[config.mk]
export PLATFORM = ihp-sg13g2
export DESIGN_NAME = hazard_ctrl_flat
export DESIGN_NICKNAME = d
export VERILOG_FILES = /design/src/rtl/hazard_ctrl_pkg.sv /design/src/rtl/hazard_ctrl_if.sv /design/src/rtl/hazard_ctrl_load_use_detect.sv /design/src/rtl/hazard_ctrl.sv /design/src/flat_wrapper.sv
export SDC_FILE = /design/constraint.sdc
export NUM_CORES = 1
export LEC_CHECK = 0
export ABC_AREA = 1
export BUFFER_PORTS_ARGS = -buffer_cell sg13g2_buf_4
export CAP_MARGIN = 40
export CORE_MARGIN = 20
export CORE_UTILIZATION = 55
export DETAILED_ROUTE_END_ITERATION = 12
export HOLD_SLACK_MARGIN = 0.1
export PLACE_DENSITY_LB_ADDON = 0.25
export SKIP_LAST_GASP = 1
export SLEW_MARGIN = 10
export SYNTH_ARGS = -nofsm -noshare
export SYNTH_HDL_FRONTEND = slang
export SYNTH_HIERARCHICAL = 1
export SYNTH_SLANG_ARGS = --single-unit
[constraint.sdc]
create_clock -name clk -period 3.05 [get_ports clk]
set_input_delay 0.305 -clock clk [delete_from_list [all_inputs] [get_ports clk]]
set_output_delay 0.305 -clock clk [all_outputs]
set_load 0.005 [all_outputs]
[src/rtl/hazard_ctrl_pkg.sv]
// Shared opcodes, FSM encodings and decode helpers for the pipeline hazard controller.
package hazard_ctrl_pkg;

  typedef enum logic [3:0] {
    OP_ADD = 4'h0,
    OP_SUB = 4'h1,
    OP_AND = 4'h2,
    OP_XOR = 4'h3,
    OP_COM = 4'h4,
    OP_SLL = 4'h5,
    OP_SRL = 4'h6,
    OP_MUL = 4'h7,
    OP_LW  = 4'h8,
    OP_SW  = 4'h9,
    OP_BEQ = 4'hA
  } opcode_e;

  localparam logic [0:0] HZ_RUN = 1'b0;
  localparam logic [0:0] HZ_MUL = 1'b1;

  localparam int MUL_LAT_DEF = 3;

  // Shifts take their amount from the immediate and LW only reads the base
  // register, so rt never carries a live operand for them.
  function automatic logic uses_rt(input logic [3:0] op);
    logic r;
    r = 1'b0;
    case (op)
      OP_ADD, OP_SUB, OP_AND, OP_XOR,
      OP_COM, OP_MUL, OP_SW,  OP_BEQ: r = 1'b1;
      default:                        r = 1'b0;
    endcase
    return r;
  endfunction

endpackage

[src/rtl/hazard_ctrl_if.sv]
// Decoder/EX-side information into the hazard controller and pipeline controls back out.
interface hazard_ctrl_if #(
  parameter int RA_W  = 3,
  parameter int CNT_W = 16
);
  logic [3:0]      id_opcode;
  logic [RA_W-1:0] id_rs;
  logic [RA_W-1:0] id_rt;
  logic [3:0]      ex_opcode;
  logic            ex_memRead;
  logic [RA_W-1:0] ex_rd;
  logic            ex_branch;
  logic            ex_zero;

  logic             pc_en;
  logic             pc_src;
  logic             ifid_en;
  logic             ifid_flush;
  logic             idex_en;
  logic             idex_flush;
  logic             exmem_flush;
  logic             mul_busy;
  logic [CNT_W-1:0] stall_count;

  modport master (
    output id_opcode, id_rs, id_rt, ex_opcode, ex_memRead, ex_rd, ex_branch, ex_zero,
    input  pc_en, pc_src, ifid_en, ifid_flush, idex_en, idex_flush, exmem_flush,
           mul_busy, stall_count
  );

  modport slave (
    input  id_opcode, id_rs, id_rt, ex_opcode, ex_memRead, ex_rd, ex_branch, ex_zero,
    output pc_en, pc_src, ifid_en, ifid_flush, idex_en, idex_flush, exmem_flush,
           mul_busy, stall_count
  );
endinterface

[src/rtl/hazard_ctrl_load_use_detect.sv]
// Flags an ID instruction that reads the register a load in EX is about to write.
module hazard_ctrl_load_use_detect
  import hazard_ctrl_pkg::*;
#(
  parameter int RA_W        = 3,
  parameter int ZERO_REG_HW = 1
) (
  input  logic [3:0]      id_opcode,
  input  logic [RA_W-1:0] id_rs,
  input  logic [RA_W-1:0] id_rt,
  input  logic            ex_memRead,
  input  logic [RA_W-1:0] ex_rd,
  output logic            load_use
);
  logic rs_hit, rt_hit, rd_zero;

  always_comb begin
    rs_hit   = (ex_rd == id_rs);
    rt_hit   = uses_rt(id_opcode) && (ex_rd == id_rt);
    rd_zero  = (ZERO_REG_HW != 0) && (ex_rd == '0);
    load_use = ex_memRead && (rs_hit || rt_hit) && !rd_zero;
  end
endmodule

[src/rtl/hazard_ctrl.sv]
// Pipeline sequencing: load-use bubble, taken-branch flush, multi-cycle MUL freeze,
// plus a saturating count of PC-stalled cycles.
module hazard_ctrl
  import hazard_ctrl_pkg::*;
#(
  parameter int RA_W        = 3,
  parameter int MUL_LAT     = MUL_LAT_DEF,
  parameter int CNT_W       = 16,
  parameter int ZERO_REG_HW = 1
) (
  input  logic         clk,
  input  logic         rst,
  hazard_ctrl_if.slave hz
);
  localparam int MW = (MUL_LAT > 2) ? $clog2(MUL_LAT - 1) : 1;
  localparam logic [MW-1:0] MCNT_INIT = MW'((MUL_LAT > 1) ? (MUL_LAT - 2) : 0);
  localparam bit MUL_STALL = (MUL_LAT > 1);

  logic [0:0]       st, st_nxt;
  logic [MW-1:0]    mcnt, mcnt_nxt;
  logic [CNT_W-1:0] cnt;

  logic load_use, branch_taken, ex_is_mul;
  logic pc_en, pc_src, ifid_en, ifid_flush, idex_en, idex_flush, exmem_flush;

  hazard_ctrl_load_use_detect #(
    .RA_W        (RA_W),
    .ZERO_REG_HW (ZERO_REG_HW)
  ) u_lud (
    .id_opcode  (hz.id_opcode),
    .id_rs      (hz.id_rs),
    .id_rt      (hz.id_rt),
    .ex_memRead (hz.ex_memRead),
    .ex_rd      (hz.ex_rd),
    .load_use   (load_use)
  );

  assign branch_taken = hz.ex_branch && hz.ex_zero;
  assign ex_is_mul    = (hz.ex_opcode == OP_MUL);

  always_comb begin
    pc_en       = 1'b1;
    pc_src      = 1'b0;
    ifid_en     = 1'b1;
    ifid_flush  = 1'b0;
    idex_en     = 1'b1;
    idex_flush  = 1'b0;
    exmem_flush = 1'b0;
    st_nxt      = st;
    mcnt_nxt    = mcnt;
    if (rst) begin
      pc_en      = 1'b0;
      ifid_en    = 1'b0;
      idex_en    = 1'b0;
      ifid_flush = 1'b1;
      idex_flush = 1'b1;
      st_nxt     = HZ_RUN;
      mcnt_nxt   = '0;
    end else if (st == HZ_RUN) begin
      if (branch_taken) begin
        pc_src     = 1'b1;
        ifid_flush = 1'b1;
        idex_flush = 1'b1;
      end else if (ex_is_mul && MUL_STALL) begin
        pc_en       = 1'b0;
        ifid_en     = 1'b0;
        idex_en     = 1'b0;
        exmem_flush = 1'b1;
        st_nxt      = HZ_MUL;
        mcnt_nxt    = MCNT_INIT;
      end else if (load_use) begin
        pc_en      = 1'b0;
        ifid_en    = 1'b0;
        idex_flush = 1'b1;
      end
    end else begin
      // mcnt==0 is the release cycle: MUL leaves EX, so the next MUL seen in RUN is new.
      if (mcnt != '0) begin
        pc_en       = 1'b0;
        ifid_en     = 1'b0;
        idex_en     = 1'b0;
        exmem_flush = 1'b1;
        mcnt_nxt    = mcnt - 1'b1;
      end else begin
        st_nxt = HZ_RUN;
      end
    end
  end

  always_ff @(posedge clk) begin
    if (rst) begin
      st   <= HZ_RUN;
      mcnt <= '0;
      cnt  <= '0;
    end else begin
      st   <= st_nxt;
      mcnt <= mcnt_nxt;
      if (!pc_en && !(&cnt)) cnt <= cnt + 1'b1;
    end
  end

  assign hz.pc_en       = pc_en;
  assign hz.pc_src      = pc_src;
  assign hz.ifid_en     = ifid_en;
  assign hz.ifid_flush  = ifid_flush;
  assign hz.idex_en     = idex_en;
  assign hz.idex_flush  = idex_flush;
  assign hz.exmem_flush = exmem_flush;
  assign hz.mul_busy    = !rst && (st == HZ_MUL);
  assign hz.stall_count = cnt;
endmodule

[src/flat_wrapper.sv]
// flat-port wrapper written by rule: the top's interface ports become plain ports
module hazard_ctrl_flat import hazard_ctrl_pkg::*;
#(
  parameter int RA_W        = 3,
  parameter int MUL_LAT     = MUL_LAT_DEF,
  parameter int CNT_W       = 16,
  parameter int ZERO_REG_HW = 1
)
  (clk, rst, hz_id_opcode, hz_id_rs, hz_id_rt, hz_ex_opcode, hz_ex_memRead, hz_ex_rd, hz_ex_branch, hz_ex_zero, hz_pc_en, hz_pc_src, hz_ifid_en, hz_ifid_flush, hz_idex_en, hz_idex_flush, hz_exmem_flush, hz_mul_busy, hz_stall_count);
  hazard_ctrl_if #(.RA_W(RA_W), .CNT_W(CNT_W)) hz_i ();
  input  logic clk;
  input  logic rst;
  input wire logic [$bits(hz_i.id_opcode)-1:0] hz_id_opcode;
  input wire logic [$bits(hz_i.id_rs)-1:0] hz_id_rs;
  input wire logic [$bits(hz_i.id_rt)-1:0] hz_id_rt;
  input wire logic [$bits(hz_i.ex_opcode)-1:0] hz_ex_opcode;
  input wire logic [$bits(hz_i.ex_memRead)-1:0] hz_ex_memRead;
  input wire logic [$bits(hz_i.ex_rd)-1:0] hz_ex_rd;
  input wire logic [$bits(hz_i.ex_branch)-1:0] hz_ex_branch;
  input wire logic [$bits(hz_i.ex_zero)-1:0] hz_ex_zero;
  output wire logic [$bits(hz_i.pc_en)-1:0] hz_pc_en;
  output wire logic [$bits(hz_i.pc_src)-1:0] hz_pc_src;
  output wire logic [$bits(hz_i.ifid_en)-1:0] hz_ifid_en;
  output wire logic [$bits(hz_i.ifid_flush)-1:0] hz_ifid_flush;
  output wire logic [$bits(hz_i.idex_en)-1:0] hz_idex_en;
  output wire logic [$bits(hz_i.idex_flush)-1:0] hz_idex_flush;
  output wire logic [$bits(hz_i.exmem_flush)-1:0] hz_exmem_flush;
  output wire logic [$bits(hz_i.mul_busy)-1:0] hz_mul_busy;
  output wire logic [$bits(hz_i.stall_count)-1:0] hz_stall_count;
  assign hz_i.id_opcode = hz_id_opcode;
  assign hz_i.id_rs = hz_id_rs;
  assign hz_i.id_rt = hz_id_rt;
  assign hz_i.ex_opcode = hz_ex_opcode;
  assign hz_i.ex_memRead = hz_ex_memRead;
  assign hz_i.ex_rd = hz_ex_rd;
  assign hz_i.ex_branch = hz_ex_branch;
  assign hz_i.ex_zero = hz_ex_zero;
  assign hz_pc_en = hz_i.pc_en;
  assign hz_pc_src = hz_i.pc_src;
  assign hz_ifid_en = hz_i.ifid_en;
  assign hz_ifid_flush = hz_i.ifid_flush;
  assign hz_idex_en = hz_i.idex_en;
  assign hz_idex_flush = hz_i.idex_flush;
  assign hz_exmem_flush = hz_i.exmem_flush;
  assign hz_mul_busy = hz_i.mul_busy;
  assign hz_stall_count = hz_i.stall_count;
  hazard_ctrl #(.RA_W(RA_W), .MUL_LAT(MUL_LAT), .CNT_W(CNT_W), .ZERO_REG_HW(ZERO_REG_HW)) u_core (.clk(clk), .rst(rst), .hz(hz_i));
endmodule
---- After elaboration in Yosys (flattened, before gate mapping) ----
Memory sizes are Yosys's and may differ from the RTL's.
Cells that the tools add are included.
operators by class
  add/sub/neg operators ................... 2
  reductions and logical operators ........ 15
  eq/ne operators ......................... 4
  muxes and demuxes ....................... 28
operator list
  cell                                            count
  2-to-1 mux 1 bit                                28
  adder 16 x 1 -> 16 bit (second input constant)  1
  AND reduction 16 bit                            1
  == test 3 bit                                   2
  logical AND 1 bit                               6
  == test 4 x 3 -> 1 bit (second input constant)  1
  logical NOT 1 bit                               4
  logical NOT 3 bit                               1
  != test 2 x 1 -> 1 bit (second input constant)  1
  AND reduction 2 bit                             1
  nonzero test 2 bit                              1
  logical OR 1 bit                                1
  subtractor 1 bit (second input constant)        1
word-level totals
  memory bits (read-only) ................. 16
  memories ................................ 1
  input port bits ......................... 22
  output and inout port bits .............. 24
  word-level logic and storage cells ...... 53
  register bits ........................... 18
memory list
  name              words  bits a word  read ports  clocked after memory_dff  write ports  line                   RTL
  (name not given)  16     1            1           0                         0            hazard_ctrl_pkg.sv:28  case (op)

---- Logic depth before layout (Yosys ltp) ----
Gate-level depths: netlist of run 1.
  word-level depth ........................ 12
  mapped depth ............................ 13

---- Cells and area by module ----
The synthesis of run 1 kept the hierarchy.
modules (own cells, without submodules)
  module                       sequential area each (sq um)  times used  area each (sq um)  cells an instance
  hazard_ctrl                  881.8                         1           1937.8             136
  hazard_ctrl_load_use_detect  0.0                           1           221.4              18

---- Worst setup path before layout of run 1 ----
Ideal clock, no wire load.
  kind .................................... reg2reg
  start ................................... reg u_core.cnt[0], in the netlist u_core/hz.stall_count[0]
  end ..................................... reg u_core.cnt[0], in the netlist u_core/hz.stall_count[0]
  clock period less this slack ............ 1.497 ns
  path buffers ............................ 2
  cell stages (with the launch flop) ...... 13
  setup slack ............................. 1.553 ns
  arrival time ............................ 1.378 ns
  cell sequence ........................... dfrbpq_1 nand2_2 nor3_2 nand4_1 nor3_2 nand3_1 nor3_2 nand3_1 buf_4 buf_16 nand3_1 nand2_2 nor2_2
on the way
  word-level cells in the longest chain between the ends .. 3
RTL lines
  element                                                         line               RTL
  from (decl)                                                     hazard_ctrl.sv:21  logic [CNT_W-1:0] cnt;
  from (signal assigned)                                          hazard_ctrl.sv:98  if (!pc_en && !(&cnt)) cnt <= cnt + 1'b1;
  branches (longest 3 deep; another with adder 16 x 1 -> 16 bit)  n/a
Several ways; the timed one is not identified.
A chain may end at the register's enable or synchronous reset.

---- Worst setup path in the final report of run 1 ----
  start ................................... reg u_core.cnt[0], in the netlist u_core/hz.stall_count[0]
  end ..................................... reg u_core.cnt[3], in the netlist u_core/hz.stall_count[3]
Same word-level chain as after synthesis.

==> flow_summary.json, run 1 <==
{
  "dieArea_mm2": 0.01054,
  "syn_area_per_cell_um2": 14.02,
  "worstSetupStartpoint": "u_core/hz.stall_count[0]$_SDFFE_PP0P_",
  "p_total_mw": 0.4864,
  "fillers": 154,
  "holdWs_ns": 0.2931,
  "die_y_um": 102.7,
  "p_leak_nw": 58.68,
  "cp.required_ns": 3.12,
  "finalHoldViolations": 0,
  "synth_compound_area_share_pct": 8.487,
  "synth_ff_type": "dfrbpq_1",
  "crit_end": "u_core/hz.stall_count[3]$_SDFFE_PP0P_",
  "clk_path_buf_depth": 2,
  "ctsRootBufferMaster": "buf_2",
  "area_growth_syn_to_layout_pct": 36.05,
  "max_slew_margin_pct": 84.15,
  "yosys.area_share.simple_pct": 32.61,
  "fmax_ghz": 0.4810,
  "status": "completed",
  "synth_comb_area_leader": "simple AND/OR/NAND/NOR gates",
  "cts_htree_levels": 2,
  "diodes": 0,
  "path_buf_inv": 2,
  "seq_area_frac_synth_pct": 40.84,
  "netlist_area_mm2": 0.002159,
  "r2r_end": "u_core/hz.stall_count[3]$_SDFFE_PP0P_",
  "antenna_left": 0,
  "crit_path_end_kind": "flop",
  "grt_pass1_vias": 1184,
  "routedWlPerCell_um": 22.35,
  "period_needed_ns": 2.079,
  "crit_path_start_kind": "flop",
  "crit_family": "simple AND/OR/NAND/NOR gates",
  "rows": 15,
  "rsz0062_at_grt": "false",
  "fin_tns_setup_ns": 0,
  "grt_max_degree": 9,
  "worstHoldPathType": "flop to flop",
  "die_w_um": 102.7,
  "timing.final.crit_share_pct": 68.17,
  "numCtsBuffers": 5,
  "vdd.ir_drop.worst_v": 0.001171,
  "critPathKind": "flop to flop",
  "drv_fanout": 0,
  "max_stage_delay_ns": 0.26,
  "track_usage_pct": 6.712,
  "slew_viol_final": 0,
  "r2r_start": "u_core/hz.stall_count[0]$_SDFFE_PP0P_",
  "vias": 1220,
  "clock_latency_ns": 0.19,
  "drt_pre_antenna_iters": 4,
  "synthCells": 154,
  "tightest_slew_ns": 0.3973,
  "crit_chain": "nand2_2 > nor3_2 > nand4_1 > nor3_2 > nand3_1 > nor3_2 > nand3_1 > buf_1 > buf_1 > nand3_1 > nand2_1 > nor2_1",
  "antenna_found_initial": 0,
  "gp_congestion": 0.5100,
  "cts_resized": 0,
  "nNetsFinal": 244,
  "ys_seq_elements": 18,
  "drv_cap": 0,
  "drt-initial-drc-count": 115,
  "r2r_cells": 12,
  "cp_max_fo": 7,
  "core-area_mm2": 0.003538,
  "grt-ovfl-total": 0,
  "setup_viol": 0,
  "r2r_setup_slack_ns": 0.97,
  "cts_setup_buffers": 0,
  "port_buffers": 45,
  "drive_gt1_share_pct": 28.83,
  "synthMuxAreaShare_pct": 0,
  "cts_hold_buf": 0,
  "tap_cells": 0,
  "yosysWarnings": 5,
  "p_per_area_mw_per_mm2": 165.6,
  "cts_tree": "done",
  "drc": 0,
  "cp_num_cells": 12,
  "ys_types": 25,
  "crit_slowest_cell": "dfrbpq_1",
  "wl_um": 4961,
  "path_clk_slew_ns": 0.06,
  "cts.sink_count": 18,
  "place_hpwl_um": 4266,
  "ios": 46,
  "viasPerCell": 5.495,
  "grt_first_pass_wirelength_um": 7704,
  "crit_arrival_ns": 2.15,
  "synthXorXnorAreaFrac_pct": 8.739,
  "start_util_pct": 61.03,
  "skew_ns": 0.01119
}
-- power by group --
group / internal [mW] / switching (mW)
registers: 0.324 / 0.00438
clock network: 0.0346 / 0.0543
logic: 0.0378 / 0.0314
-- cells by family after synthesis --
group / after synthesis
flops: 18
simple gates: 79
buf+inv: 25
xor+xnor: 13
compound gates: 18
other cells: 1
-- final cells by class --
cell class	count	area, um^2	area share, %
tie	18	130.6	4.447
multi-input combinational	110	1076	36.63
clock inverter	2	10.89	0.3706
clock buffer	5	45.36	1.544
inverter	19	103.4	3.521
timing repair buffer	50	689.5	23.47
sequential	18	881.8	30.02
-- synthesized netlist by cell type (3+ instances only) --
library cell,number,area share [%]
inv_1,19,4.8
dfrbpq_1,18,41
nand2_1,18,6.1
nor2_1,16,5.4
nand3_1,15,6.3
a21oi_1,14,5.9
xnor2_1,12,8.1
nor3_1,8,3.4
nand2_2,4,2.0
nand2b_1,4,1.7
a21oi_2,3,2.0
buf_1,3,1.0
nor2b_1,3,1.3
nor3_2,3,2.3
-- cell usage in the layout, fill, tap and decap left out --
cell	n
dfrbpq_1	18
a21oi_2	3
buf_1	5
nand4_1	1
buf_4	45
nand2_1	18
nor3_2	3
nand2_2	4
tiehi	18
a21o_1	1
and3_1	2
a21oi_1	14
nor2_1	16
nor3_1	8
xor2_1	1
buf_2	5
nor2_2	2
inv_1	21
and2_1	1
nand3_1	15
nor2b_1	3
nand2b_1	4
xnor2_1	12
nor2b_2	2
-- metrics by stage --
| stage | area [um^2] | setup slack [ns] | instances | util, % |
|---|---|---|---|---|
| floorplan | 2283 | 1.553 | 171 | - |
| global placement | 2881 | 1.167 | 215 | 81.44 |
| detailed placement | 2881 | 1.050 | 215 | 81.44 |
| CTS | 2938 | 1.018 | 222 | 83.03 |
| global route | 2938 | 0.7788 | 222 | 83.03 |
| finish | 2938 | 0.9709 | 222 | 83.03 |
-- worst reg2reg max path, stage by stage (launching register included) --
cell and delay (ns):
dfrbpq_1 0.26, nand2_2 0.11, nor3_2 0.14, nand4_1 0.17
nor3_2 0.15, nand3_1 0.22, nor3_2 0.15, nand3_1 0.23
buf_1 0.19, buf_1 0.16, nand3_1 0.08, nand2_1 0.06
nor2_1 0.06
-- flip-flops by register name (all words and copies together) (netlist names) --
name / flops
u_core/hz.stall_count: 16
u_core/mcnt: 1
u_core/st: 1
-- routing by layer --
| metal | GRT usage, % | wire (um) | part of all wire (%) |
|---|---|---|---|
| Metal2 | 19.30 | 2884 | 58 |
| Metal3 | 8.614 | 1744 | 35 |
| Metal4 | 0.4572 | 317 | 6.4 |
| Metal5 | 0 | 15 | 0.30 |
-- worst min-delay path by stage --
stage	startpoint	to	cells past startpoint
detailed placement	u_core/st$_DFF_P_	u_core/mcnt$_SDFFE_PP0P_	1
global route	rst	u_core/st$_DFF_P_	2
CTS	rst	u_core/st$_DFF_P_	2
global placement	u_core/st$_DFF_P_	u_core/mcnt$_SDFFE_PP0P_	1
floorplan	u_core/st$_DFF_P_	u_core/mcnt$_SDFFE_PP0P_	1
finish	u_core/st$_DFF_P_	u_core/mcnt$_SDFFE_PP0P_	1
(Power assumes the default switching activity.)
==> run 2, diff against run 1 <==
--- a/config.mk
+++ b/config.mk
@@ -5,11 +5,11 @@
 export SDC_FILE = /design/constraint.sdc
 export NUM_CORES = 1
 export LEC_CHECK = 0
-export ABC_AREA = 1
+export ABC_AREA = 0
 export BUFFER_PORTS_ARGS = -buffer_cell sg13g2_buf_4
 export CAP_MARGIN = 40
 export CORE_MARGIN = 20
-export CORE_UTILIZATION = 55
+export CORE_UTILIZATION = 46
 export DETAILED_ROUTE_END_ITERATION = 12
 export HOLD_SLACK_MARGIN = 0.1
 export PLACE_DENSITY_LB_ADDON = 0.25
==> constraint.sdc (replaced) <==
create_clock -name clk -period 1.9 [get_ports clk]
set_input_delay 0.19 -clock clk [delete_from_list [all_inputs] [get_ports clk]]
set_output_delay 0.19 -clock clk [all_outputs]
set_load 0.005 [all_outputs]
==> flow_summary.json, run 2 <==
{
  "port_buffers": 45,
  "path_clk_slew_ns": 0.06,
  "grt-ovfl-total": 0,
  "slew_viol_final": 0,
  "tightest_slew_ns": 0.3133,
  "synth_area_leader_cell": "dfrbpq_1",
  "worstHoldPathCells": 4,
  "final_common_cell": "buf_4",
  "rsz0062_at_grt": "false",
  "cts_tree": "done",
  "antenna_found_initial": 0,
  "timing.final.crit_share_pct": 77.54,
  "rows": 17,
  "worstHoldPathType": "primary input to flop",
  "fin_util_pct": 67.46,
  "ys_types": 33,
  "clkPwrFrac_pct": 18.6,
  "place_hpwl_um": 3863,
  "core-area_mm2": 0.004411,
  "cp_max_fo": 4,
  "period_needed_ns": 1.473,
  "finalHoldViolations": 0,
  "start_util_pct": 49.49,
  "area_growth_syn_to_layout_pct": 36.33,
  "grt_first_pass_wirelength_um": 7365,
  "antenna_left": 0,
  "final_cell_mix": "buf_4 (45), nor2_1 (20), dfrbpq_1 (18), tiehi (18), inv_1 (13)",
  "gp_congestion": 0.5548,
  "tap_cells": 0,
  "fmax_ghz": 0.6787,
  "die_w_um": 108.9,
  "cts_resized": 0,
  "seq_area_frac_synth_pct": 40.40,
  "drive_gt1_share_pct": 25.94,
  "holdWs_ns": 0.2627,
  "vdd.ir_drop.worst_v": 0.001416,
  "track_usage_pct": 5.598,
  "switchingPower_mw": 0.1255,
  "fin_ws_ns": 0.4267,
  "skew_ns": 0.009257,
  "yosysMostFrequentCell": "nor2_1",
  "drt_pre_antenna_iters": 4,
  "crit_arrival_ns": 1.28,
  "status": "completed",
  "cts_htree_levels": 2,
  "viasPerCell": 5.311,
  "synth_top_cells_by_count": "nor2_1 (20), dfrbpq_1 (18), nor3_1 (12)",
  "netlist_area_mm2": 0.002183,
  "routedWlPerCell_um": 21.70,
  "cts_hold_buf": 0,
  "ctsRootBufferMaster": "buf_2",
  "max_slew_margin_pct": 87.50,
  "internal_power_mw": 0.6237,
  "multiInputGateArea_mm2": 0.001158,
  "crit_path_start_kind": "primary input",
  "drv_fanout": 0,
  "numCtsBuffers": 5,
  "clk_path_buf_depth": 2,
  "ys_seq_elements": 18,
  "drc": 0,
  "nNetsFinal": 234,
  "drv_cap": 0,
  "p_per_area_mw_per_mm2": 251.8,
  "p_leak_nw": 109.9,
  "vias": 1126,
  "design_area_mm2": 0.002976,
  "diodes": 0,
  "yosysWarnings": 5,
  "clock_latency_ns": 0.19,
  "dp.cells": 205,
  "synth_ff_type": "dfrbpq_1",
  "pwr-share-comb_pct": 12.3,
  "synthCells": 144,
  "largest_reg_flops": 16,
  "yosysTopAreaCellShare_pct": 40.40,
  "final-seq-area_um2": 881.8,
  "grt_max_degree": 9,
  "cp.required_ns": 1.71,
  "fillers": 210,
  "r2r_cells": 5,
  "fin_tns_setup_ns": 0,
  "p_sw_share_pct": 16.75,
  "pwr-share-seq_pct": 69.2,
  "die_y_um": 108.9,
  "grt_pass1_vias": 1144,
  "placed_area_mm2": 0.002919,
  "wl_um": 4600,
  "instances_no_fill": 212,
  "drt-initial-drc-count": 76,
  "critPathKind": "primary input to output port",
  "syn_area_per_cell_um2": 15.16,
  "setup_viol": 0,
  "p_total_mw": 0.7493,
  "dieArea_mm2": 0.01186,
  "cts.sink_count": 18,
  "synth_area_leaders": "dfrbpq_1 (40%), mux2_1 (7.5%), nor2_1 (6.7%)",
  "cts_setup_buffers": 0,
  "place_ws_ns": 0.2562,
  "crit_path_end_kind": "output port",
  "ios": 46
}
-- run 2: cell count changes after synthesis, moves of 5 or more --
| cell | change |
|---|---|
| nand2_1 | -13 |
| mux2_1 | +9 |
| inv_1 | -8 |
| nand3_1 | -6 |
| xnor2_1 | -6 |
| a21oi_1 | -5 |
-- run 2: critical path, cell delays in order --
cell and delay [ns]:
buf_4 0.06, xnor2_1 0.10, mux2_1 0.14, or4_1 0.08, a21oi_2 0.07, or2_2 0.13
a221oi_1 0.20, nor2_1 0.14, inv_1 0.07, buf_4 0.10
-- run 2: power groups by stage --
stage                     Clock (mW)  Sequential, mW  Combinational, mW
after global routing           0.159           0.517              0.102
after global placement             0           0.527             0.0894
after detailed placement           0           0.527             0.0919
after CTS                      0.145           0.518             0.0922
after floorplan                    0           0.526             0.0455
final                          0.139           0.518             0.0921
-- run 2: logic make-up after synthesis --
family	share of synthesized area [%]
muxes	7.481
DFF	40.40
xor gates and xnor gates	5.985
AOI/OAI and AO/OA	8.229
and+or+nand+nor	31.34
buffers and inverters	6.234
other	0.3325
-- run 2: per-layer routing --
metal	up-vias	routed length, um	share of wire [%]	track usage [%]
Metal3	22	1707	37	7.733
Metal1	624	-	-	-
Metal4	0	89	1.9	0
Metal2	480	2803	61	15.73
Metal5	-	0	0	0
-- run 2: area by class of cell --
type	instances	area share (%)
Multi-Input combinational cell	108	38.90
Sequential cell	18	29.63
Timing Repair Buffer	50	23.17
Tie cell	18	4.390
Inverter	11	2.012
Clock buffer	5	1.524
Clock inverter	2	0.3659
-- run 2: worst paths after layout --
check,startpoint,slack [ns],to
max,hz_id_opcode[0],0.43,hz_pc_en
min reg2reg,u_core/hz.stall_count[9]$_SDFFE_PP0P_,0.32,u_core/hz.stall_count[9]$_SDFFE_PP0P_
max reg2reg,u_core/hz.stall_count[0]$_SDFFE_PP0P_,0.46,u_core/hz.stall_count[12]$_SDFFE_PP0P_
min,rst,0.26,u_core/st$_DFF_P_
==> run 3, diff against run 2 <==
--- a/config.mk
+++ b/config.mk
@@ -9,7 +9,7 @@
 export BUFFER_PORTS_ARGS = -buffer_cell sg13g2_buf_4
 export CAP_MARGIN = 40
 export CORE_MARGIN = 20
-export CORE_UTILIZATION = 46
+export CORE_UTILIZATION = 51
 export DETAILED_ROUTE_END_ITERATION = 12
 export HOLD_SLACK_MARGIN = 0.1
 export PLACE_DENSITY_LB_ADDON = 0.25
==> constraint.sdc (replaced) <==
create_clock -name clk -period 1.5 [get_ports clk]
set_input_delay 0.15 -clock clk [delete_from_list [all_inputs] [get_ports clk]]
set_output_delay 0.15 -clock clk [all_outputs]
set_load 0.005 [all_outputs]
==> flow_summary.json, run 3 (synthesized netlist as in run 2, its figures left out) <==
{
  "max_stage_delay_ns": 0.24,
  "tightest_slew_ns": 0.2403,
  "nNetsFinal": 247,
  "timing.final.crit_share_pct": 95.69,
  "die_y_um": 105.4,
  "viasPerCell": 5.458,
  "place_hpwl_um": 4268,
  "area_growth_syn_to_layout_pct": 40.98,
  "crit_arrival_ns": 1.52,
  "final_common_cell": "buf_4",
  "slew_viol_final": 0,
  "diodes": 0,
  "antenna_left": 0,
  "clk_path_buf_depth": 2,
  "grt_first_pass_wirelength_um": 8150,
  "ctsRootBufferMaster": "buf_2",
  "drv_cap": 0,
  "cts_hold_buf": 0,
  "design_area_mm2": 0.003077,
  "cp_max_fo": 3,
  "tap_cells": 0,
  "critPathKind": "primary input to flop",
  "cts_tree": "done",
  "instances_no_fill": 225,
  "drv_fanout": 0,
  "crit_family": "simple AND/OR/NAND/NOR gates",
  "start_util_pct": 55.69,
  "path_clk_slew_ns": 0.06,
  "antenna_found_initial": 0,
  "crit_path_end_kind": "flop",
  "largest_reg_flops": 16,
  "crit_path_start_kind": "primary input",
  "wl_metal4_um": 273,
  "crit_slowest_cell": "nor4_1",
  "skew_ns": 0.009563,
  "finalHoldViolations": 0,
  "placed_area_mm2": 0.002977,
  "core-area_mm2": 0.003919,
  "wl_metal2_um": 2978,
  "drt_pre_antenna_iters": 4,
  "dp.cells": 213,
  "die_w_um": 105.4,
  "routedWlPerCell_um": 22.85,
  "p_leak_nw": 73.91,
  "ios": 46,
  "vias": 1228,
  "crit_chain": "buf_4 > xnor2_1 > mux2_1 > or4_1 > a21oi_2 > or2_2 > a221oi_1 > buf_1 > buf_1 > nor4_1 > xnor2_1 > nor2_1",
  "drt-initial-drc-count": 86,
  "grt_pass1_vias": 1230,
  "setup_viol": 0,
  "vdd.ir_drop.worst_v": 0.004464,
  "grt-ovfl-total": 0,
  "cp.required_ns": 1.58,
  "fillers": 175,
  "max_slew_margin_pct": 90.42,
  "fin_tns_setup_ns": 0,
  "dieArea_mm2": 0.01111,
  "grt_max_degree": 9,
  "drive_gt1_share_pct": 25.78,
  "cts_htree_levels": 2,
  "cts.sink_count": 18,
  "gp_congestion": 0.5398,
  "track_usage_pct": 6.892,
  "path_buf_inv": 3,
  "status": "completed",
  "p_per_area_mw_per_mm2": 313.9,
  "period_needed_ns": 1.435,
  "numCtsBuffers": 5,
  "rows": 16,
  "wl_um": 5141,
  "fmax_ghz": 0.6967,
  "drc": 0,
  "port_buffers": 45,
  "final_cell_mix": "buf_4 (45), nor2_1 (19), dfrbpq_1 (18), tiehi (18), buf_1 (17)",
  "wl_metal3_um": 1890,
  "clock_latency_ns": 0.20,
  "worstHoldPathType": "primary input to flop",
  "rsz0062_at_grt": "true"
}
## run 3: cell types whose count changed in the layout (fill, tap and decap cells not counted), sizes merged
cell / previous run / this run
buf: 55 / 68
## run 3: metrics by stage
| step | hold slack, ns | worst slack (ns) | power [mW] | util [%] |
|---|---|---|---|---|
| after floorplan | 0.2823 | 0.08747 | 0.7237 | - |
| after global placement | 0.2947 | -0.01385 | 0.7828 | 75.97 |
| after detailed placement | 0.2977 | -0.1128 | 0.7880 | 75.97 |
| after CTS | 0.2631 | 0.01112 | 0.9622 | 77.41 |
| after global routing | 0.2745 | -0.05855 | 0.9978 | 78.52 |
| final | 0.2712 | 0.06470 | 0.9659 | 78.52 |
## run 3: per-layer routing
layer	GRT usage (%)	vias to the layer above	share of wire (%)
Metal1	-	651	-
Metal3	8.898	49	37
Metal2	20.05	528	58
Metal5	0	-	0
Metal4	0.1791	0	5.3
## run 3: cell type report
type | instances | area, um^2 | area share (%)
Inverter | 11 | 61.69 | 2.005
Clock inverter | 2 | 10.89 | 0.3538
Timing Repair Buffer | 63 | 785.6 | 25.53
Multi-Input combinational cell | 108 | 1161 | 37.74
Clock buffer | 5 | 45.36 | 1.474
Sequential cell | 18 | 881.8 | 28.66
Tie cell | 18 | 130.6 | 4.245
## run 3: final timing paths
path | start | endpoint | slack, ns | cells past startpoint
worst max-delay path | hz_id_opcode[1] | u_core/hz.stall_count[8]$_SDFFE_PP0P_ | 0.06 | 12
worst min-delay path | rst | u_core/hz.stall_count[1]$_SDFFE_PP0P_ | 0.27 | 3
worst min register to register | u_core/hz.stall_count[9]$_SDFFE_PP0P_ | u_core/hz.stall_count[9]$_SDFFE_PP0P_ | 0.32 | 2
worst max register to register | u_core/hz.stall_count[0]$_SDFFE_PP0P_ | u_core/hz.stall_count[14]$_SDFFE_PP0P_ | 0.15 | 6
## run 3: where the power goes
group | internal, mW | total (mW) | switching [mW]
Sequential | 0.651 | 0.656 | 0.00500
Combinational | 0.0735 | 0.127 | 0.0533
Clock | 0.0704 | 0.183 | 0.112
## run 3: worst register-to-register path, stage delays in order (launching register included)
cell	delay, ns
dfrbpq_1	0.25
nand4_1	0.19
buf_1	0.12
nor3_1	0.16
and4_1	0.27
a21oi_1	0.09
nor3_1	0.12
## run 3: what timing repair did
| item | 4_1_cts | 5_1_grt |
|---|---|---|
| hold endpoints to repair | 0 | 0 |
| setup endpoints to repair | 0 | 3 |
| setup buffers | 0 | 5 |
| gates resized for setup | 0 | 3 |
